## config.mk

```make
export PLATFORM = ihp-sg13g2
export DESIGN_NAME = rs_15_11_encoder
export DESIGN_NICKNAME = d
export VERILOG_FILES = /design/src/rtl/rs_15_11_encoder.sv
export SDC_FILE = /design/constraint.sdc
export NUM_CORES = 1
export LEC_CHECK = 0
export ABC_AREA = 1
export BUFFER_PORTS_ARGS = -buffer_cell sg13g2_buf_2
export CORE_UTILIZATION = 62
export DETAILED_ROUTE_END_ITERATION = 12
export PLACE_DENSITY = 0.92
export SLEW_MARGIN = 10
export SYNTH_ARGS = -nofsm -noshare
export SYNTH_HDL_FRONTEND = slang
export SYNTH_SLANG_ARGS = --single-unit
```

## constraint.sdc

```tcl
create_clock -name CLK -period 2.03 [get_ports CLK]
set_clock_uncertainty 0.1 [all_clocks]
set_input_delay 0.406 -clock CLK [delete_from_list [all_inputs] [get_ports CLK]]
set_output_delay 0.406 -clock CLK [all_outputs]
set_load 0.03 [all_outputs]
```

## src/rtl/rs_15_11_encoder.sv

```systemverilog
// Systematic RS(15,11) encoder over GF(16), x^4+x+1. Forwards 11 message
// symbols, then 4 parity symbols from an LFSR divide by g(x).
// Ports: CLK, RST_N (async, active-low); in_valid/in_ready/sym_in message
// input; out_valid/out_ready/out_sym/out_sop/out_eop codeword output.
module rs_15_11_encoder #(
  parameter int         N_SYM = 15,
  parameter int         K_SYM = 11,
  parameter logic [3:0] G3    = 4'hD,
  parameter logic [3:0] G2    = 4'hC,
  parameter logic [3:0] G1    = 4'h8,
  parameter logic [3:0] G0    = 4'h7
) (
  input  logic       CLK,
  input  logic       RST_N,
  input  logic       in_valid,
  output logic       in_ready,
  input  logic [3:0] sym_in,
  output logic       out_valid,
  input  logic       out_ready,
  output logic [3:0] out_sym,
  output logic       out_sop,
  output logic       out_eop
);

  typedef enum logic {
    S_MSG    = 1'b0,
    S_PARITY = 1'b1
  } state_t;

  localparam logic [3:0] LastMsg = 4'(K_SYM - 1);
  localparam logic [3:0] LastPar = 4'(N_SYM - K_SYM - 1);

  state_t     state_q, state_d;
  logic [3:0] cnt_q, cnt_d;
  logic [3:0] r3_q, r3_d;
  logic [3:0] r2_q, r2_d;
  logic [3:0] r1_q, r1_d;
  logic [3:0] r0_q, r0_d;
  logic       out_valid_q, out_valid_d;
  logic [3:0] out_sym_q, out_sym_d;
  logic       out_sop_q, out_sop_d;
  logic       out_eop_q, out_eop_d;

  logic       slot_free;
  logic [3:0] fb;

  // GF(16) multiply: shift-and-add, reducing x^4 to x+1.
  function automatic logic [3:0] gf_mul(
    input logic [3:0] a,
    input logic [3:0] b
  );
    logic [3:0] p;
    logic [3:0] x;
    p = 4'h0;
    x = a;
    for (int i = 0; i < 4; i++) begin
      if (b[i]) p = p ^ x;
      x = {x[2:0], 1'b0} ^ (x[3] ? 4'h3 : 4'h0);
    end
    return p;
  endfunction

  assign slot_free = !out_valid_q | out_ready;
  assign fb        = sym_in ^ r3_q;

  always_comb begin
    state_d     = state_q;
    cnt_d       = cnt_q;
    r3_d        = r3_q;
    r2_d        = r2_q;
    r1_d        = r1_q;
    r0_d        = r0_q;
    out_valid_d = out_valid_q;
    out_sym_d   = out_sym_q;
    out_sop_d   = out_sop_q;
    out_eop_d   = out_eop_q;
    in_ready    = 1'b0;

    case (state_q)
      S_MSG: begin
        in_ready = slot_free;
        if (in_valid && slot_free) begin
          out_sym_d   = sym_in;
          out_valid_d = 1'b1;
          out_sop_d   = (cnt_q == 4'd0);
          out_eop_d   = 1'b0;
          r3_d        = r2_q ^ gf_mul(fb, G3);
          r2_d        = r1_q ^ gf_mul(fb, G2);
          r1_d        = r0_q ^ gf_mul(fb, G1);
          r0_d        = gf_mul(fb, G0);
          if (cnt_q == LastMsg) begin
            cnt_d   = 4'd0;
            state_d = S_PARITY;
          end else begin
            cnt_d = cnt_q + 4'd1;
          end
        end else if (out_valid_q && out_ready) begin
          // Drained with nothing to replace it.
          out_valid_d = 1'b0;
          out_sop_d   = 1'b0;
          out_eop_d   = 1'b0;
        end
      end
      S_PARITY: begin
        if (slot_free) begin
          out_sym_d   = r3_q;
          out_valid_d = 1'b1;
          out_sop_d   = 1'b0;
          out_eop_d   = (cnt_q == LastPar);
          r3_d        = r2_q;
          r2_d        = r1_q;
          r1_d        = r0_q;
          r0_d        = 4'h0;
          if (cnt_q == LastPar) begin
            cnt_d   = 4'd0;
            state_d = S_MSG;
          end else begin
            cnt_d = cnt_q + 4'd1;
          end
        end
      end
      default: begin
        state_d = S_MSG;
        cnt_d   = 4'd0;
      end
    endcase
  end

  always_ff @(posedge CLK or negedge RST_N) begin
    if (!RST_N) begin
      state_q     <= S_MSG;
      cnt_q       <= 4'd0;
      r3_q        <= 4'h0;
      r2_q        <= 4'h0;
      r1_q        <= 4'h0;
      r0_q        <= 4'h0;
      out_valid_q <= 1'b0;
      out_sym_q   <= 4'h0;
      out_sop_q   <= 1'b0;
      out_eop_q   <= 1'b0;
    end else begin
      state_q     <= state_d;
      cnt_q       <= cnt_d;
      r3_q        <= r3_d;
      r2_q        <= r2_d;
      r1_q        <= r1_d;
      r0_q        <= r0_d;
      out_valid_q <= out_valid_d;
      out_sym_q   <= out_sym_d;
      out_sop_q   <= out_sop_d;
      out_eop_q   <= out_eop_d;
    end
  end

  assign out_valid = out_valid_q;
  assign out_sym   = out_sym_q;
  assign out_sop   = out_sop_q;
  assign out_eop   = out_eop_q;

endmodule

```

Yosys cells after proc, flatten, opt, wreduce, memory -nomap -nowiden
Index checks and enable logic that the tools add are counted.
Storage, ports and cells
  memories kept: 0
  ROM bits: 0
  register bits after elaboration: 28
  latch bits: 0
  memory bits (writable): 0
Operators by class
  multiplexer cells: 39
  multiply operators: 0
  $lt $le $gt $ge: 0
  shift operators: 0
  eq/ne operators: 5
  add/subtract/negate cells: 1
  bitwise gates (word level): 14
  divide/modulo/power cells: 0
  reduce and logical (&&, ||, !) cells: 6
Operator list (number)
  two-way mux 4 bit: 14
  case mux 4 bit (2 select lines): 6
  bitwise XOR 4 bit: 9
  two-way mux 1 bit: 12
  bitwise XOR 4 x 2 -> 4 bit: 3
  case mux 1 bit (2 select lines): 4
  two-way mux 2 bit: 3
  adder 4 x 1 -> 4 bit (second input constant): 1
  == test 4 x 2 -> 1 bit (second input constant): 1
  == test 4 bit (second input constant): 1
  zero test 4 bit: 1
  AND reduction 2 bit: 2
  inequality test 3 bit (second input constant): 1
  logical AND 1 bit: 2
  inequality test 2 x 1 -> 1 bit (second input constant): 1
  inequality test 2 bit (second input constant): 1
  zero test 1 bit: 1
  inverter 1 bit: 1
  OR 1 bit: 1

Longest topological paths before layout
Gate-level depths: netlist of the first run.
  depth after elaboration: 11
  depth in mapped cells: 8
  mapped depth without buffers: 8

Least setup slack after synthesis of the first run
OpenSTA, ideal clock, no wires.
  kind: input to register
  start: input sym_in[2]
  end: register r3_q[0]
  data required time: 1.808 ns
  arrival time: 1.063 ns
  path slack: 0.746 ns
  buffers on the path: 0
  cell stages on the path: 7
  library setup time: 0.122 ns
  cells stage by stage: xor2_1 xnor2_1 nand2_2 nand2_2 nand2_2 o21ai_1 nand2_1
On the way
  cells in the longest elaborated chain, start to end: 9
RTL lines
  from (decl): RTL line 17  | input logic [3:0] sym_in,
  bitwise XOR 4 bit: RTL line 64  | assign fb = sym_in ^ r3_q;
  bitwise XOR 4 x 2 -> 4 bit: RTL line 58  | x = {x[2:0], 1'b0} ^ (x[3] ? 4'h3 : 4'h0);
  two-way mux 2 bit: RTL line 58
  bitwise XOR 4 x 2 -> 4 bit: RTL line 58
  bitwise XOR 4 bit (2 in series): RTL line 57  | if (b[i]) p = p ^ x;
  bitwise XOR 4 bit: RTL line 87  | r3_d = r2_q ^ gf_mul(fb, G3);
  two-way mux 4 bit: RTL line 82  | if (in_valid && slot_free) begin
  case mux 4 bit (2 select lines): RTL line 79  | case (state_q)
  to (signal assigned): RTL line 144  | r3_q <= r3_d;
  to (decl): RTL line 35  | logic [3:0] r3_q, r3_d;
No other way between the ends. The select of a mux whose other input is x is not followed.
A chain may end at the register's enable or synchronous reset.

Final worst setup path of the first run
  start: register state_q
  end: register out_sym_q[1], in the netlist out_sym[1]
On the way
  cells in the longest elaborated chain, start to end: 3
  elaborated cells between the ends (all ways): 5
  those cells by class: 2 x eq/ne; 1 x mux; 1 x bitwise; 1 x reduce/logical
RTL lines
  from (decl): RTL line 33  | state_t state_q, state_d;
  from (signal assigned): RTL line 142  | state_q <= state_d;
  inverter 1 bit
  inequality test 2 bit (no source line)
  AND reduction 2 bit (no source line)
  to (signal assigned): RTL line 149  | out_sym_q <= out_sym_d;
  to (decl): RTL line 40  | logic [3:0] out_sym_q, out_sym_d;
Several ways; a longest one is shown, not always the timed one.

==> reports/metrics.yaml, run 1 <==
run_status:
  status: "complete, no violations"
clocking:
  cts_buffers: 5
  clkTransAtPathRegs_ns: 0.08
  cts_root_buf: "buf_2"
  clk_latency_ns: 0.21
  cts_resized: 0
  cts_buffer_depth: 2
  clock-sinks: 28
  cts_max_level: 2
  cts-hold-fix-buffers: 0
  cts_tree: "done"
  post-cts-setup-buffers: 0
route:
  ant_nets: 0
  drt_first_pass_iters: 4
  drc: 0
  drt_iter0_markers: 75
  vias: 1272
  routed_wirelength_um: 4440
  via_per_inst: 6.39
  wl_per_cell_um: 22.3
layout:
  final_cell_mix: "28 x dfrbpq_1, 25 x nor2_1, 22 x a21oi_1"
  drive_above_1_share: 0.131
  antenna_cells: 0
  layout_commonest_cell: "dfrbpq_1"
  nets: 209
  fillers: 206
  syn_to_final_growth_pct: 8.34
sta:
  hold_viol: 0
  fin_hold_ws_ns: 0.221
  clock.fmax_mhz: 680
  fin_crit_sh: 0.725
  finalSetupViolations: 0
  drv_fanout: 0
  slew_headroom: 0.872
  tns_ns: 0
  slew_violations: 0
  fin_crit_ns: 1.47
  worstMarginPinSlew_ns: 0.322
  rsz0062_at_grt: "no"
power:
  internal_power_mw: 1.48
  sw_frac_of_total: 0.342
  switching_power_uw: 769
  leakagePower_nw: 94.3
  power_density_nw_per_um2: 771
  ir_drop_mv: 6.28
  p_seq_frac: 0.535
  power_frac_comb: 0.395
  clkPwrFrac: 0.069
global_route:
  grt_usage: 0.0662
  grt_start_max_net_pins: 9
  grt_pass1_wl_um: 7610
  antenna_found_initial: 0
  grt_pass1_vias: 1269
  overflow: 0
floorplan:
  start_util: 0.643
  die_area_um2: 10200
  die_x_um: 101
  core_um2: 4190
  die_y_um: 101
  taps: 0
  boundaryPins: 16
  core.rowCount: 17
placement:
  place_congestion: 0.475
  post-dp-hpwl_um: 3490
  port_buffers: 15
yosys:
  ys_types: 23
  syn_inst: 172
  synthesis.nets: 180
  seq_area_frac_synth: 0.509
  synth-simple-area-share: 0.207
  synth_compound_area_frac: 0.134
  yosysWarnings: 1
  synthXorXnorAreaFrac: 0.108
  postSynthAreaPerCell_um2: 15.7
  synth_comb_area_leader: "simple AND/OR/NAND/NOR gates"
  synth_seq_cells: 28
  synth_area_um2: 2700
  muxShareOfSynthArea: 0
min_path:
  hold_class: "flop to flop"
flow_run:
  cap_violations: 0
worst_setup_path:
  cp.required_ns: 2.01
  startpoint_type: "flop"
  cp-end-kind: "flop"
  cp_max_fo: 8
  critPathArrivalTime_ns: 1.45
  path_class: "flop to flop"
[worst paths after layout]
| check | from | endpoint | slack (ns) | cells after the start |
|---|---|---|---|---|
| setup / recovery | state_q | out_sym[1] | 0.56 | 7 |
| hold / removal | r2_q[3] | r2_q[3] | 0.22 | 2 |
| setup reg to reg | state_q | out_sym[1] | 0.56 | 7 |
| hold reg to reg | r2_q[3] | r2_q[3] | 0.22 | 2 |
| max in group asynchronous | RST_N | state_q | 1.10 | 3 |
| min in group asynchronous | RST_N | r0_q[3] | 0.28 | 1 |
[synth_stat cells]
cell type  count  share of area
a21o_1         3          0.014
a21oi_1       22          0.074
a22oi_1        3          0.012
and2_1         2         0.0067
and3_1         1         0.0047
buf_1          3         0.0081
buf_2          1         0.0034
buf_4          1         0.0054
dfrbpq_1      28           0.51
inv_1         10          0.020
inv_2          2         0.0054
nand2_1       21          0.057
nand2_2        3          0.012
nand2b_1       4          0.013
nand3_1        5          0.017
nand4_1        2         0.0081
nor2_1        25          0.067
nor2b_1        1         0.0034
nor3_1         3          0.010
nor4_1         2         0.0081
o21ai_1       10          0.034
xnor2_1       11          0.059
xor2_1         9          0.048
[state kept, by name, indices dropped and copies added (netlist names)]
register / flops
state_q: 1
r1_q: 4
r2_q: 4
r0_q: 4
out_sym: 4
out_eop: 1
r3_q: 4
cnt_q: 4
out_sop: 1
out_valid: 1
[per-layer routing]
| metal | share of wire | track usage | wire (um) | vias to the layer above |
|---|---|---|---|---|
| Metal5 | 0.00090 | 0 | 4 | - |
| Metal4 | 0.051 | 0.00284 | 227 | 2 |
| Metal3 | 0.40 | 0.0888 | 1780 | 36 |
| Metal2 | 0.55 | 0.188 | 2420 | 591 |
| Metal1 | - | - | - | 643 |
[layout make-up]
cell class | count | area [um2] | share of cell area
Inverter | 12 | 68.9 | 0.0236
Multi-Input combinational cell | 127 | 1210 | 0.414
Timing Repair Buffer | 27 | 225 | 0.0770
Sequential cell | 28 | 1370 | 0.470
Clock buffer | 5 | 45.4 | 0.0155
[power by group through the flow]
stage / Combinational (mW) / Sequential (mW) / Clock (mW)
6_report: 0.890 / 1.20 / 0.156
5_1_grt: 0.996 / 1.22 / 0.178
4_1_cts: 0.886 / 1.20 / 0.160
3_5_place_dp: 0.878 / 1.22 / 0
3_3_place_gp: 0.834 / 1.21 / 0
2_1_floorplan: 0.624 / 1.23 / 0
[worst max-delay path: stages, from the launching register on]
cell and delay (ns):
dfrbpq_1 0.28, inv_2 0.07, a21oi_1 0.27, buf_1 0.22, buf_2 0.14, buf_1 0.14
nor2_1 0.06, a21oi_1 0.07
[through the flow]
step	worst slack (ns)	utilization	power, mW	cell area [um2]	std cells
6_report	0.558	0.696	2.25	2920	199
5_1_grt	0.438	0.696	2.40	2920	199
4_1_cts	0.574	0.696	2.25	2920	199
3_5_place_dp	0.383	0.686	2.10	2880	194
3_3_place_gp	0.470	0.686	2.04	2880	194
2_1_floorplan	0.746	-	1.86	2700	172
[logic make-up (layout without fill, tap and decap cells)]
family	after synthesis	in the layout
xor gates and xnor gates	20	20
AOI/OAI and AO/OA	38	38
buffers and inverters	17	44
and+or+nand+nor	69	69
DFF	28	28
Note: power is estimated with default switching activity, not from simulation.
==> inputs of run 2 (changes only) <==
CORE_UTILIZATION = 58   (was 62)
PLACE_DENSITY = 0.87   (was 0.92)
clock period = 1.4 ns   (was 2.03 ns; I/O delays follow)
==> run 2 against run 1 <==
Effect of this change:
- maximum frequency rose by 12%
- worst setup slack got worse by 0.47 ns
- first-iteration DRC count rose by 39%
- flip-flop and latch count did not move
- critical endpoint is now r3_q[0]
==> reports/metrics.yaml, run 2 (synthesis gave the netlist of run 1 again) <==
run_status:
  status: "complete, no violations"  # unchanged
clocking:
  cts_max_level: 2  # unchanged
  cts_root_buf: "buf_2"  # unchanged
  clk_latency_ns: 0.21  # about the same
  clkTransAtPathRegs_ns: 0.07  # was 0.08 ns
  cts-hold-fix-buffers: 0  # unchanged
  cts_buffer_depth: 2  # unchanged
  cts_resized: 0  # unchanged
  cts_buffers: 5  # unchanged
  clock-sinks: 28  # unchanged
  post-cts-setup-buffers: 0  # unchanged
  cts_tree: "done"  # unchanged
layout:
  antenna_cells: 0  # unchanged
  final_cell_mix: "28 x dfrbpq_1, 25 x nor2_1, 22 x a21oi_1"  # unchanged
  layout_commonest_cell: "dfrbpq_1"  # unchanged
  fillers: 203  # was 206
  drive_above_1_share: 0.149  # was 0.131
  syn_to_final_growth_pct: 13.5  # was 8.34%
  final_cell_area_um2: 3060  # was 2920 um2
  utilization: 0.703  # was 0.696
  nets: 218  # was 209
  fin_cells: 208  # was 199
flow_run:
  cap_violations: 0  # unchanged
floorplan:
  start_util: 0.620  # was 0.643
  boundaryPins: 16  # unchanged
  die_x_um: 103  # was 101 um
  die_area_um2: 10600  # was 10200 um2
  core.rowCount: 17  # unchanged
  core_um2: 4350  # was 4190 um2
  taps: 0  # unchanged
  die_y_um: 103  # was 101 um
worst_setup_path:
  cp_max_fo: 4  # was 8
  cp_slowest_stage_delay_ns: 0.23  # was 0.28 ns
  critPathArrivalTime_ns: 1.30  # was 1.45 ns
  cp-end-kind: "flop"  # unchanged
  cp.required_ns: 1.39  # was 2.01 ns
  crit_top_cell: "nand2_2"
  slowest_stage: "dfrbpq_1"  # unchanged
  reg2regPathDepth: 7  # unchanged
  path_class: "flop to flop"  # unchanged
  startpoint_type: "flop"  # unchanged
  crit_chain: "xor2_1 > xnor2_1 > nand2_2 > nand2_2 > nand2_2 > o21ai_1 > nand2_1"  # was inv_2 > a21oi_1 > buf_1 > buf_2 > buf_1 > nor2_1 > a21oi_1
global_route:
  grt_pass1_wl_um: 7690  # was 7610 um
  grt_start_max_net_pins: 9  # unchanged
  grt_usage: 0.0653  # was 0.0662
  overflow: 0  # unchanged
  antenna_found_initial: 0  # unchanged
  grt_pass1_vias: 1256  # was 1269
min_path:
  hold_depth: 3  # was 2
  hold_class: "primary input to flop"  # was flop to flop
power:
  power_density_nw_per_um2: 1100  # was 771 nW/um2
  ir_drop_mv: 6.14  # was 6.28 mV
  power_mw: 3.36  # was 2.25 mW
  leakagePower_nw: 99.5  # was 94.3 nW
placement:
  dpl_cell_area_um2: 3010  # was 2880 um2
  place_congestion: 0.490  # was 0.475
  port_buffers: 15  # unchanged
  dpl.cell_count: 203  # was 194
  post-dp-hpwl_um: 3650  # was 3490 um
  place_ws_ns: 0.0105  # was 0.383 ns
sta:
  finalSetupViolations: 0  # unchanged
  fin_crit_sh: 0.939  # was 0.725
  fin_crit_ns: 1.31  # was 1.47 ns
  hold_viol: 0  # unchanged
  slew_violations: 0  # unchanged
  worstMarginPinSlew_ns: 0.217  # was 0.322 ns
  tns_ns: 0  # unchanged
  slew_headroom: 0.913  # was 0.872
  rsz0062_at_grt: "no"  # unchanged
  drv_fanout: 0  # unchanged
  fin_hold_ws_ns: 0.167  # was 0.221 ns
  worst_slack_ns: 0.0858  # was 0.558 ns
  clock.fmax_mhz: 761  # was 680 MHz
route:
  wl_per_cell_um: 21.9  # was 22.3 um
  drc: 0  # unchanged
  via_per_inst: 6.43  # was 6.39
  drt_first_pass_iters: 4  # unchanged
  routed_wirelength_um: 4550  # was 4440 um
  vias: 1337  # was 1272
  ant_nets: 0  # unchanged
  drt_iter0_markers: 104  # was 75
-- run 2: cell count changes in the layout (fill, tap and decap cells not counted), sizes merged --
cell	change
buf	+9
-- run 2: report_power, final --
part,internal (mW),switching [mW]
clock,0.0721,0.153
combinational,0.576,0.810
sequential,1.57,0.179
total,2.22,1.14
-- run 2: cell type report --
type | instances | area (um2) | area share
Clock buffer | 5 | 45.4 | 0.0148
Inverter | 12 | 68.9 | 0.0225
Multi-Input combinational cell | 127 | 1210 | 0.396
Sequential cell | 28 | 1370 | 0.448
Timing Repair Buffer | 36 | 363 | 0.119
-- run 2: critical path, delay by kind of cell, from the launching register on --
family | cells | cell delay (ns)
XOR/XNOR | 2 | 0.43
AND/OR/NAND/NOR | 4 | 0.34
AO/OA/AOI/OAI | 1 | 0.10
flip-flops | 1 | 0.23
-- run 2: final timing paths --
path	startpoint	end	slack, ns
worst min register to register	out_sym[3]	out_sym[3]	0.22
worst max-delay path	r3_q[2]	r3_q[0]	0.09
max in group asynchronous	RST_N	r1_q[3]	0.73
worst min-delay path	in_valid	out_sop	0.17
min in group asynchronous	RST_N	out_eop	0.29
worst max register to register	r3_q[2]	r3_q[0]	0.09
-- run 2: layer usage --
metal	wire length, um	up-vias	GRT usage
Metal1	-	663	-
Metal2	2350	610	0.184
Metal3	1860	62	0.0900
Metal4	324	2	0
Metal5	12	-	0
